===== src/rtl/music_pkg.sv =====
// rtl/music_pkg.sv - shared constants and state encoding for the music sequencer and display decoders
package music_pkg;
   localparam int NOTE_W = 6;
   localparam int ROW_W  = 24;
   localparam int CNT_W  = 25;

   localparam logic [NOTE_W-1:0] REST = '0;

   localparam logic [2:0] ST_IDLE   = 3'd0;
   localparam logic [2:0] ST_FETCH  = 3'd1;
   localparam logic [2:0] ST_LOAD   = 3'd2;
   localparam logic [2:0] ST_PLAY   = 3'd3;
   localparam logic [2:0] ST_PAUSED = 3'd4;

   typedef enum logic [2:0] {
      S_IDLE   = ST_IDLE,
      S_FETCH  = ST_FETCH,
      S_LOAD   = ST_LOAD,
      S_PLAY   = ST_PLAY,
      S_PAUSED = ST_PAUSED
   } state_t;
endpackage


===== src/rtl/step_timer.sv =====
// rtl/step_timer.sv - 25-bit step counter with period latch and terminal-count flag
module step_timer
   import music_pkg::*;
#(
   parameter int TICKS_PER_STEP = 25_000_000
) (
   input  logic       clk,
   input  logic       rst,
   input  logic       load,
   input  logic       en,
   input  logic [1:0] tempo_sel,
   output logic       done
);
   localparam logic [CNT_W-1:0] BASE = CNT_W'(TICKS_PER_STEP);

   logic [CNT_W-1:0] count;
   logic [CNT_W-1:0] period;

   // period is captured only on load so a tempo change never alters the running step
   always_ff @(posedge clk or posedge rst) begin
      if (rst) begin
         count  <= '0;
         period <= BASE;
      end else if (load) begin
         count  <= '0;
         period <= BASE >> tempo_sel;
      end else if (en) begin
         count <= count + CNT_W'(1);
      end
   end

   // fires three counts early to cover the FETCH and LOAD cycles of the next row
   assign done = (count == period - CNT_W'(3));
endmodule


===== src/rtl/music_sequencer.sv =====
// rtl/music_sequencer.sv - song ROM step sequencer driving the four note buses
module music_sequencer
   import music_pkg::*;
#(
   parameter int TICKS_PER_STEP = 25_000_000,
   parameter int SONG_LEN       = 64
) (
   input  logic              EGO1_Clock,
   input  logic              reset,
   input  logic              play,
   input  logic              pause,
   input  logic              stop,
   input  logic              loop_en,
   input  logic [1:0]        tempo_sel,
   output logic [5:0]        rom_addr,
   input  logic [ROW_W-1:0]  rom_data,
   output logic [NOTE_W-1:0] track0,
   output logic [NOTE_W-1:0] track1,
   output logic [NOTE_W-1:0] track2,
   output logic [NOTE_W-1:0] track3,
   output logic [5:0]        step,
   output logic              playing,
   output logic              song_done
);
   localparam logic [5:0] LAST = 6'(SONG_LEN - 1);

   state_t state, state_next;
   logic   tc, timer_en, song_end;

   step_timer #(.TICKS_PER_STEP(TICKS_PER_STEP)) u_timer (
      .clk       (EGO1_Clock),
      .rst       (reset),
      .load      (state == S_LOAD),
      .en        (timer_en),
      .tempo_sel (tempo_sel),
      .done      (tc)
   );

   always_ff @(posedge EGO1_Clock or posedge reset) begin
      if (reset) state <= S_IDLE;
      else       state <= state_next;
   end

   always_comb begin
      state_next = state;
      timer_en   = 1'b0;
      song_end   = 1'b0;
      case (state)
         S_IDLE:  if (play) state_next = S_FETCH;
         S_FETCH: state_next = stop ? S_IDLE : S_LOAD;
         S_LOAD:  state_next = stop ? S_IDLE : S_PLAY;
         S_PLAY: begin
            // holding at terminal count lets a pause taken on that cycle resume into the step end
            timer_en = !tc;
            if (stop) begin
               state_next = S_IDLE;
            end else if (pause) begin
               state_next = S_PAUSED;
            end else if (tc) begin
               if (step == LAST && !loop_en) begin
                  state_next = S_IDLE;
                  song_end   = 1'b1;
               end else begin
                  state_next = S_FETCH;
               end
            end
         end
         S_PAUSED: begin
            if (stop)      state_next = S_IDLE;
            else if (play) state_next = S_PLAY;
         end
         default: state_next = S_IDLE;
      endcase
   end

   always_ff @(posedge EGO1_Clock or posedge reset) begin
      if (reset) begin
         rom_addr  <= '0;
         step      <= '0;
         track0    <= REST;
         track1    <= REST;
         track2    <= REST;
         track3    <= REST;
         song_done <= 1'b0;
      end else begin
         song_done <= song_end;
         if (state != S_IDLE && state_next == S_IDLE) begin
            rom_addr <= '0;
            step     <= '0;
            track0   <= REST;
            track1   <= REST;
            track2   <= REST;
            track3   <= REST;
         end else if (state == S_LOAD) begin
            track0 <= rom_data[NOTE_W-1:0];
            track1 <= rom_data[2*NOTE_W-1:NOTE_W];
            track2 <= rom_data[3*NOTE_W-1:2*NOTE_W];
            track3 <= rom_data[4*NOTE_W-1:3*NOTE_W];
            step   <= rom_addr;
         end else if (state == S_PLAY && state_next == S_FETCH) begin
            rom_addr <= (step == LAST) ? 6'd0 : step + 6'd1;
         end
      end
   end

   assign playing = (state == S_FETCH) || (state == S_LOAD) || (state == S_PLAY);
endmodule

===== config.mk =====
export PLATFORM = asap7
export DESIGN_NAME = music_sequencer
export DESIGN_NICKNAME = d
export VERILOG_FILES = /design/src/rtl/music_pkg.sv /design/src/rtl/step_timer.sv /design/src/rtl/music_sequencer.sv
export SDC_FILE = /design/constraint.sdc
export NUM_CORES = 1
export LEC_CHECK = 0
export ABC_AREA = 1
export BUFFER_PORTS_ARGS = -buffer_cell BUFx2_ASAP7_75t_R
export CORE_MARGIN = 1
export CORE_UTILIZATION = 23
export CORNER = WC
export CTS_CLUSTER_SIZE = 16
export DETAILED_ROUTE_END_ITERATION = 6
export SLEW_MARGIN = 5
export SYNTH_ARGS = -nofsm -noshare
export SYNTH_HDL_FRONTEND = slang
export SYNTH_HIERARCHICAL = 1
export SYNTH_MINIMUM_KEEP_SIZE = 0
export SYNTH_SLANG_ARGS = --single-unit

===== constraint.sdc =====
# times in ps, capacitances in fF
create_clock -name EGO1_Clock -period 1760 [get_ports EGO1_Clock]
set_input_delay 440 -clock EGO1_Clock [delete_from_list [all_inputs] [get_ports EGO1_Clock]]
set_output_delay 440 -clock EGO1_Clock [all_outputs]
set_load 1 [all_outputs]

Word level (Yosys, flattened, before mapping)
Cells that the tools add are included.
{ "word_totals": {"regBits": 90, "inputBits": 32, "output_inout_bits": 38} }
{ "op_classes": {"n_reduce_logical": 14, "n_addsub": 3, "mux": 32, "n_eq_ne": 8, "shift": 1} }
{ "op_table": {"columns": ["operator", "n"], "rows": [
  ["2-to-1 mux 6 bit", 14],
  ["2-to-1 mux 25 bit", 2],
  ["adder 25 x 1 -> 25 bit, second input constant", 1],
  ["== test 25 bit", 1],
  [">> shifter 25 x 2 -> 25 bit, first input constant", 1],
  ["subtractor 25 x 2 -> 25 bit, second input constant", 1],
  ["2-to-1 mux 3 bit", 6],
  ["case mux 3 bit (5 select lines)", 1],
  ["2-to-1 mux 1 bit", 7],
  ["adder 6 x 1 -> 6 bit, second input constant", 1],
  ["== test 3 x 1 -> 1 bit, second input constant", 2],
  ["== test 3 x 2 -> 1 bit, second input constant", 2],
  ["== test 6 bit, second input constant", 1],
  ["zero test 3 bit", 2],
  ["nonzero test 2 bit", 3],
  ["2-to-1 mux 2 bit", 2],
  ["== test 3 bit, second input constant", 1],
  ["logical AND 1 bit", 3],
  ["nonzero test 3 bit", 1],
  ["zero test 1 bit", 2],
  ["logical OR 1 bit", 2],
  ["inequality test 2 bit, second input constant", 1],
  ["AND reduction 2 bit", 1]
]} }

Longest topological paths before layout
Gate-level depths: netlist of run 1.
{ "logic_depth": {"depth_word": 12, "depth_mapped": 18} }

Cells and area by module
The synthesis of run 1 kept the hierarchy.
{ "by_module_without_submodules": {"columns": ["module", "n_inst", "area_each_um2", "cells_per_inst"], "rows": [
  ["step_timer", 1, 35.779, 262],
  ["music_sequencer", 1, 35.094, 243]
]} }

Worst setup path after synthesis of run 1
OpenSTA, ideal clock, no wires.
{ "synth_path": {"path_kind": "input to register", "from": "input pause", "to": "register step[0]", "t_required_ps": 1723.8, "path_stages": 8, "setup_time_ps": 36.2, "n_path_buf": 2, "arrival_ps": 674.5, "setup_slack_ps": 1049.3, "cell_sequence": "OR2x4 > NOR2x2 > AOI21x1 > AOI21x1 > BUFx6f > NOR2x2 > BUFx6f > AOI21x1"} }
{ "synth_via": {"elab_chain_cells": 6, "word_cells_on_any_way": 7} }
{ "synth_lines": {"columns": ["element", "line_no", "rtl"], "rows": [
  ["start, declared", "music_sequencer.sv:11", "input logic pause,"],
  ["2-to-1 mux 3 bit *", "music_sequencer.sv:57", "end else if (pause) begin"],
  ["2-to-1 mux 3 bit *", "music_sequencer.sv:55", "if (stop) begin"],
  ["case mux 3 bit (5 select lines) *", "music_sequencer.sv:48", "case (state)"],
  ["via state_next[1]", "music_sequencer.sv:27", "state_t state, state_next;"],
  ["zero test 3 bit *", "music_sequencer.sv:87", "if (state != S_IDLE && state_next == S_IDLE) begin"],
  ["logical AND 1 bit *", "music_sequencer.sv:87", null],
  ["2-to-1 mux 6 bit / nonzero test 2 bit (equally long branches)", null, null],
  ["end signal, assigned", "music_sequencer.sv:99", "step <= rom_addr;"],
  ["end, declared", "music_sequencer.sv:21", "output logic [5:0] step,"]
]} }
Mark *: on every way through the listed nets, which the timed path passes. The rest lies on a longest branch.
A chain may end at the register's enable or synchronous reset.

Worst setup path in the final report of run 1
{ "layout_path": {"from": "input pause", "to": "register track2[3]"} }
{ "layout_via": {"elab_chain_cells": 6, "word_cells_on_any_way": 7} }
{ "layout_lines": {"columns": ["element", "line_no", "rtl"], "rows": [
  ["2-to-1 mux 3 bit *", "music_sequencer.sv:57", null],
  ["2-to-1 mux 3 bit *", "music_sequencer.sv:55", null],
  ["case mux 3 bit (5 select lines) *", "music_sequencer.sv:48", null],
  ["zero test 3 bit *", "music_sequencer.sv:87", null],
  ["logical AND 1 bit *", "music_sequencer.sv:87", null],
  ["2-to-1 mux 6 bit / nonzero test 2 bit (equally long branches)", null, null],
  ["end signal, assigned", "music_sequencer.sv:97", "track2 <= rom_data[3*NOTE_W-1:2*NOTE_W];"],
  ["end, declared", "music_sequencer.sv:19", "output logic [NOTE_W-1:0] track2,"]
]} }
Mark *: on every way between the ends. The rest lies on a longest branch, timed or not.

==> results.md, run 1 <==
Run:
- Max-cap violations in this run came to 0.

Routing:
- The initial detailed-routing violation count is 93.
- In the routed design, unresolved DRC markers number 0.
- Using the TritonRoute via totals, the vias-per-cell ratio works out to 5.90.
- The average wire per cell in the routed design is 1.69 um.
- The first TritonRoute pass finished after 3 iterations.
- The count of vias placed by the detailed router is 4570.
- The number of nets with antenna violations after detailed routing is 0.
- Wires add up to 1310 um.

STA:
- The tightest hold margin is 87.7 ps.
- For the final routed database, the setup TNS stands at 0 ps.
- The count of endpoints failing hold in the final timing report is 0.
- Setup repair after global routing left no endpoint under its margin.
- The number of setup violations in the final report is 0.
- The least setup slack across all paths after layout is 940 ps.
- Across the routed clock network, the largest skew measured is 7.37 ps.
- Timing would allow up to 1220 MHz.
- Dividing the final minimum period by the clock period gives 46.6%.
- The actual slew at the worst max-slew pin is 231 ps.
- The number of pins exceeding their max-slew limit in the final report is 0.
- Counting I/O delays and the setup requirement, the final critical path takes 820 ps.
- In this run the tightest slew margin relative to its limit is 27.9%.

Clock network:
- For the worst-skew pair, the clock arrives at the later sink with an insertion delay of 93 ps.
- The deepest level of the CTS H-tree is 3.
- The post-CTS setup repair buffer count is 0.
- The buffer depth of the longest clock path is 2.
- The number of buffers added to fix hold violations after cts is 0.
- The clock slew at the register clock pins of the worst setup and hold paths is 37 ps.
- TritonCTS built the clock tree.
- In this run, post-CTS repair resized a total of 0 instances.
- Clock tree synthesis selected as its root buffer the cell BUFx4.
- The total CTS buffers is 9.
- The clock net sink count is 76.

Finish:
- In the layout the commonest cells are DFFASRHQNx1 (76), TIEHIx1 (76), INVx1 (75), BUFx2 (73), NAND2x1 (62).
- The net count reported at finish is 674.
- The post-route netlist has 29.6% of its cells at a drive strength greater than 1.
- The growth of design area from synthesis to finish is 15.7%.
- 0 antenna diodes ended up in the layout.
- The finished layout cell area is 82.0 sq um.

Logic synthesis:
- The area fraction of the dominant cell type after synthesis is 40.7%.
- The cell taking the most area after synthesis is DFFASRHQNx1.
- The mapped netlist covers 70.9 sq um.
- Synthesis inferred 76 register bits.
- During synthesis, Yosys emitted a total of 33 warnings.
- The sequential element share of the synthesized area is 40.7%.
- Yosys attributes the largest share of cell area to DFFASRHQNx1 (41%), AOI21x1 (7.7%), NAND2x1 (7.7%), INVx1 (4.8%), OA21x2 (4.6%).
- The post-synthesis instance total is 505.
- Averaged over all synthesized cells, the footprint is 0.140 sq um.
- The post-synthesis cell type count is 39.

Place:
- The post-DP HPWL is 1020 um.
- Buffers placed on the I/O ports in this run total 69.
- Before CTS, the worst setup slack after placement is 844 ps.
- The placement-stage cell area is 80.3 sq um.
- At the end of routability-driven placement, the weighted congestion stood at 0.532.

Setup path:
- Grouping stages by cell kind, the critical path spends the most delay in simple AND/OR/NAND/NOR gates.
- In this design, the critical path's most frequently occurring cell is AOI21x1.
- The critical path capture point type is a flip-flop.
- The worst setup path category is input pin to flip-flop.
- The longest individual stage delay on the worst path is 110 ps.
- The signal on the critical path passes through BUFx2, OR2x4, NOR2x2, AOI21x1, AOI21x1, NOR2x2, BUFx2, AOI21x1.
- STA classifies the critical path startpoint as an input pin.
- The slowest stage of the critical path is the BUFx2 cell.
- Data on the critical path arrives at its endpoint at 874 ps.
- The required time at the endpoint of the critical path is 1814 ps.
- The worst register-to-register path has a setup slack of 982 ps.
- The maximum fanout along the worst path is 20.
- The critical path contains buffers and inverters numbering 2 combined.

Power:
- The leakage power summed over all cells is 817 nW.
- The total power consumption of the routed design is 154 uW.
- Dividing total power by cell area gives a power density of 1880 nW/um^2.
- The worst-case IR drop observed on VDD is 775 uV.

GRT:
- The residual overflow from global routing is 0.
- Across every metal layer, demand over resource in global routing totals 4.36%.
- The largest net degree at the start of global routing is 73.
- The first global-routing pass estimated 2140 um of wire.
- The number of global-route vias before repair was 4214.

Floorplanning:
- The floorplan has 64 rows.
- The initial standard-cell utilization of the core is 23.4%.
- The floorplan step set the die width to 19.6 um.
- The boundary pin count is 70.
- The die area is 382 sq um.
- In this run the standard cell core region covers 302 sq um.
- The vertical die dimension is 19.6 um.

Status:
- The flow ran to the end, and the final reports show no timing, DRC or antenna violations.

Min path:
- The worst hold path class is flip-flop to flip-flop.
==> per-layer routing <==
metal	up-vias	wire length, um	global-route usage (%)
M7	-	0	0
M6	0	0	0
M5	0	40	1.56
M4	49	88	1.62
M3	172	595	7.77
M2	2560	584	10.5
M1	1789	-	-
==> state kept, by name, summed over array words and instances (netlist names) <==
register	flops
u_timer/count	25
rom_addr	6
step	6
u_timer/period	11
song_done	1
track1	6
track2	6
state	3
track3	6
track0	6
==> worst register-to-register path: stages (launching register included) <==
cell and delay [ps]:
DFFASRHQNx1 123, NAND2x1 56, NOR2x2 38, OAI21x1 35, OAI21x1 27, NAND2x1 25
NOR2x1 21, NAND2x1 24, NOR2x1 25, INVx2 25, AOI21x1 22, AOI21x1 72
NOR2x2 93, BUFx2 111, AOI21x1 44
==> area by class of cell <==
type	instances	area [sq um]
sequential	76	28.8
multi-input combinational	318	34.9
tap	128	3.73
clock buffer	12	1.47
timing repair buffer	74	5.44
inverter	87	4.11
fill	1379	220
tie	76	3.32
clock inverter	3	0.233
==> synthesized netlist by cell type <==
master,number
BUFx6f,7
NAND3x2,2
INVx3,1
XOR2x2,9
OAI21x1,26
INVx2,6
OR2x2,3
NAND3x1,5
NOR2x2,14
AND3x1,19
XNOR2x2,5
NOR2x1,32
INVx8,1
AOI22x1,1
NOR3x1,10
BUFx8,1
INVx4,1
INVx1,78
AO21x1,15
OA21x2,32
OR3x1,3
AND3x2,1
OAI22x1,1
TIEHIx1,2
BUFx2,8
NAND2x2,8
DFFASRHQNx1,76
AND3x4,2
OA211x2,2
OR2x4,1
BUFx3,2
AND4x2,1
NAND2x1,62
AOI221x1,1
AOI21x1,47
OR4x1,4
BUFx12f,4
AND2x2,10
AND4x1,2
==> worst paths after layout <==
path	start	cells after the start	endpoint
setup / recovery	pause	8	track2[3]$_DFFE_PP0P_
hold / removal	u_timer/period[15]$_DFFE_PP0P_	1	u_timer/period[15]$_DFFE_PP0P_
setup reg to reg	u_timer/period[8]$_DFFE_PP0P_	14	track2[3]$_DFFE_PP0P_
hold reg to reg	u_timer/period[15]$_DFFE_PP0P_	1	u_timer/period[15]$_DFFE_PP0P_
max in group asynchronous	reset	3	u_timer/period[20]$_DFFE_PP1P_
min in group asynchronous	reset	2	track0[4]$_DFFE_PP0P_
==> logic make-up after synthesis <==
logic type / Yosys count / share of synthesized area, %
flip-flops: 76 / 40.7
buffers and inverters: 109 / 9.98
other: 2 / 0.123
XOR/XNOR: 14 / 3.17
AND/OR/NAND/NOR: 179 / 26.6
AO/OA/AOI/OAI: 125 / 19.5
==> where the power goes <==
group          switching, mW  total, mW  internal (mW)
registers            0.00807     0.0473         0.0391
logic                 0.0493     0.0803         0.0303
clock network         0.0140     0.0266         0.0126
==> stage by stage <==
step	instances	util (%)
after global placement	759	26.6
after CTS	774	27.1
after global routing	774	27.1
after floorplan	579	-
after detailed placement	759	26.6
final	774	27.1
Power figures use the tool's default switching activity.
==> run 2: changes to the inputs <==
ABC_AREA = 0   (was 1)
clock period = 686 ps   (was 1760 ps; I/O delays follow)
==> run 2 against run 1 <==
Register-to-register slack worse by 960 ps; worst hold slack better by 6.5 ps; synthesized cell count is 12% lower; wire length is 2.2% lower; clock skew is 0.56 ps lower; final cell count is 9.3% lower; critical path type is now flip-flop to flip-flop; highest routed layer unchanged.
==> results.md, run 2 <==
Clock network:
- The number of buffers added to fix hold violations after cts came to 0 (unchanged).
- The cell at the root of the clock tree was BUFx4 (unchanged).
- The deepest level of the CTS H-tree came to 3 (unchanged).
- The later-pin clock latency in the skew report was 95 ps (was 93 ps).
- The buffer depth of the longest clock path was 2 (unchanged).
- The total CTS buffers is 9 (unchanged).
- The clock tree from TritonCTS is built (unchanged).
- The clock net sink count is 76 (unchanged).
- The clock slew at the register clock pins of the worst setup and hold paths was 38 ps (was 37 ps).

Logic synthesis:
- The adder-cell area share of the yosys netlist is 0% (unchanged).
- The fraction of synthesized cell area in xor and xnor cells was 5.47% (was 3.17%).
- The async set-or-reset flop fraction in the synthesized netlist is 100% (unchanged).
- The post-synthesis instance total is 443 (was 505).
- The area fraction of the dominant cell type after synthesis is 44.5% (was 40.7%).
- Cell types occupying the most area after synthesis: DFFASRHQNx1 (44%), BUFx6f (7.4%), OA211x2 (6.8%), NAND2x1 (5.1%), INVx1 (4.0%) (was DFFASRHQNx1 (41%), AOI21x1 (7.7%), NAND2x1 (7.7%), INVx1 (4.8%), OA21x2 (4.6%)).
- The post-synthesis cell type count is 35 (was 39).
- The synthesized-area fraction occupied by and/or/nand/nor cells was 19.4% (was 26.6%).
- The commonest register cell after synthesis is DFFASRHQNx1 (unchanged).
- The cell area after synthesis is 64.8 sq um (was 70.9 sq um).
- The number of warnings issued by yosys is 33 (unchanged).
- The sequential element share of the synthesized area is 44.5% (was 40.7%).
- The cell taking the most area after synthesis is DFFASRHQNx1 (unchanged).
- The most numerous cell in the Yosys netlist is DFFASRHQNx1 (was INVx1).
- Most used standard cells in the synthesized netlist: DFFASRHQNx1 (76), INVx1 (59), NAND2x1 (38), OA211x2 (38), BUFx6f (33) (was INVx1 (78), DFFASRHQNx1 (76), NAND2x1 (62)).
- The mean cell area of the mapped netlist is 0.146 sq um (was 0.140 sq um).
- The area fraction in compound gates after synthesis is 16.1% (was 19.5%).
- The number of flip-flops and latches in the synthesized netlist is 76 (unchanged).
- The largest family of logic cells by synthesized area was simple AND/OR/NAND/NOR gates (unchanged).

Finish:
- Top flop regs: u_timer/count: 25 flops, u_timer/period: 11 flops (unchanged).
- The diode insertion count for antenna repair is 0 (unchanged).
- The growth of design area from synthesis to finish was 15.6% (was 15.7%).
- The register with the most flip-flops is u_timer/count (unchanged).
- The final instance count without filler cells is 702 (was 774).
- The net count reported at finish is 608 (was 674).
- The fraction of final layout cells sized beyond drive strength 1 is 39.3% (was 29.6%).
- Commonest cells after routing, fill and taps aside: BUFx2 (103), DFFASRHQNx1 (76), TIEHIx1 (76), INVx1 (55) (was DFFASRHQNx1 (76), TIEHIx1 (76), INVx1 (75), BUFx2 (73), NAND2x1 (62)).
- The number of flip-flops under the largest register name is 25 (unchanged).
- Leaving out fill and tap cells, the most frequent cell in the layout is BUFx2.

Power:
- The leakage power summed over all cells is 720 nW (was 817 nW).
- The worst vdd rail ir drop was 1130 uV (was 775 uV).
- The power density over the cells is 5820 nW/um^2 (was 1880 nW/um^2).
- The total power consumption of the routed design is 436 uW (was 154 uW).

Setup path:
- The kind of launch point of the worst setup path is a flip-flop (was input pin).
- The worst setup path category is flip-flop to flip-flop (was input pin to flip-flop).
- The worst endpoint data arrival time is 734 ps (was 874 ps).
- The required time at the endpoint of the critical path was 752 ps (was 1814 ps).
- The maximum fanout along the worst path came to 4 (was 20).
- The number of cells traversed by the worst register-to-register path is 12 (was 14).
- The critical path capture point type is a flip-flop (unchanged).

STA:
- The final critical path takes up 97.3% of the cycle.
- Derived from the worst setup path, the maximum achievable clock frequency is 1500 MHz.
- The number of pins exceeding their max-slew limit in the final report is 0 (unchanged).
- The actual slew at the worst max-slew pin is 240 ps (was 231 ps).
- The worst-case clock skew is 6.81 ps (was 7.37 ps).
- Unrepaired setup endpoints after global routing: yes (was no).
- The post-route setup TNS is 0 ps (unchanged).
- The routed design could run at a clock period as short as 668 ps.
- The worst-case headroom to the max-slew limit is 25.1% (was 27.9%).
- The count of endpoints failing hold in the final timing report is 0 (unchanged).
- The number of setup violations in the final report is 0 (unchanged).

Min path:
- The hold-critical path depth is 1 (unchanged).
- The worst hold path class is flip-flop to flip-flop (unchanged).

GRT:
- The wire length of the first global-routing pass was 2000 um (was 2140 um).
- The aggregate global-route resource usage is 4.53% (was 4.36%).
- The residual overflow from global routing is 0 (unchanged).
- The largest net degree at the start of global routing is 54 (was 73).
- The number of global-route vias before repair was 3834 (was 4214).

Routing:
- The total DRC errors in the routed layout is 0 (unchanged).
- The number of nets with antenna violations after detailed routing was 0 (unchanged).
- The count of vias placed by the detailed router is 4286 (was 4570).
- The first-pass iteration count of the detailed router came to 4 (was 3).
- The initial detailed-routing violation count is 107 (was 93).
- The average wire per cell in the routed design is 1.82 um (was 1.69 um).
- The via density per instance is 6.11 (was 5.90).
- The overall routed net length is 1280 um (was 1310 um).

Place:
- The last weighted congestion value of the routability-driven placer came to 0.536 (was 0.532).
- The number of buffers inserted by port buffering is 69 (unchanged).
- The post-DP HPWL was 936 um (was 1020 um).
- The total placed cells including tap cells was 685 (was 759).

Floorplanning:
- The floorplan die width is 18.8 um (was 19.6 um).
- The die area came to 353 sq um (was 382 sq um).
- The vertical die dimension is 18.8 um (was 19.6 um).
- The boundary pin count is 70 (unchanged).
- The floorplan core area is 276 sq um (was 302 sq um).
- The number of standard-cell rows in the floorplan came to 61 (was 64).
- The initial standard-cell utilization of the core was 23.5% (was 23.4%).

Run:
- The max-capacitance violation count was 0 (unchanged).

Status:
- Status: finished, final reports clean (unchanged).
## run 2: cell families (layout without fill, tap and decap cells)
kind of cell	Yosys count	in the layout
compound gates	90	90
xor+xnor	22	22
buf+inv	117	179
flops	76	76
other cells	2	76
simple gates	136	137
## run 2: worst paths after layout
path	start	end	slack, ps
worst max register to register	u_timer/period[23]$_DFFE_PP0P_	u_timer/count[10]$_DFFE_PP0P_	18
worst min-delay path	u_timer/period[20]$_DFFE_PP1P_	u_timer/period[20]$_DFFE_PP1P_	94
max in group asynchronous	reset	song_done$_DFF_PP0_	413
worst max-delay path	u_timer/period[23]$_DFFE_PP0P_	u_timer/count[10]$_DFFE_PP0P_	18
worst min register to register	u_timer/period[20]$_DFFE_PP1P_	u_timer/period[20]$_DFFE_PP1P_	94
min in group asynchronous	reset	u_timer/period[8]$_DFFE_PP0P_	111
## run 2: layout make-up
class                      count  area, sq um
clock buffer                  11         1.33
clock inverter                 4        0.569
fill                        1239          201
inverter                      59         2.64
multi-input combinational    249         27.0
sequential                    76         28.8
tap                          122         3.56
tie                           76         3.32
timing repair buffer         105         7.68
## run 2: worst max-delay path: stages (launching register included)
cell and delay, ps:
DFFASRHQNx1 114, AND4x2 73, NOR2x1 26, AO21x1 37, OA211x2 51, AND5x2 41, INVx2 16, AND3x4 45
NOR2x2 20, OR5x1 76, OR3x1 58, XOR2x2 52, AND2x2 28
## run 2: timing repair
item                       in CTS  in global routing
pin swaps                       1                  3
cloned                          1                  0
setup buffers                   0                  1
setup endpoints to repair      30                 25
gates resized for setup         0                  2
## run 2: per-stage QoR
| step | setup slack, ps | hold slack, ps | instance area (sq um) | util [%] |
|---|---|---|---|---|
| floorplan | -2.18 | 84.1 | 68.4 | - |
| global placement | 1.76 | 91.7 | 72.8 | 26.4 |
| detailed placement | -0.416 | 94.9 | 72.8 | 26.4 |
| CTS | 0.406 | 94.3 | 74.8 | 27.1 |
| global route | -0.743 | 90.7 | 74.9 | 27.2 |
| finish | 18.4 | 94.2 | 74.9 | 27.2 |
## run 2: report_power, final
group	leakage, nW	internal, mW	switching (mW)
Clock	29.1	0.0305	0.0378
Sequential	161	0.131	0.0267
Combinational	530	0.117	0.0928
Total	720	0.278	0.157
## run 2: per-layer routing
layer / track usage [%] / vias up / part of all wire, % / wire length (um)
M1: - / 1635 / - / -
M2: 11.5 / 2392 / 43 / 552
M3: 8.02 / 236 / 44 / 557
M4: 1.63 / 23 / 11 / 136
M5: 1.26 / 0 / 2.5 / 32
M6: 0 / 0 / 0 / 0
M7: 0 / - / 0 / 0
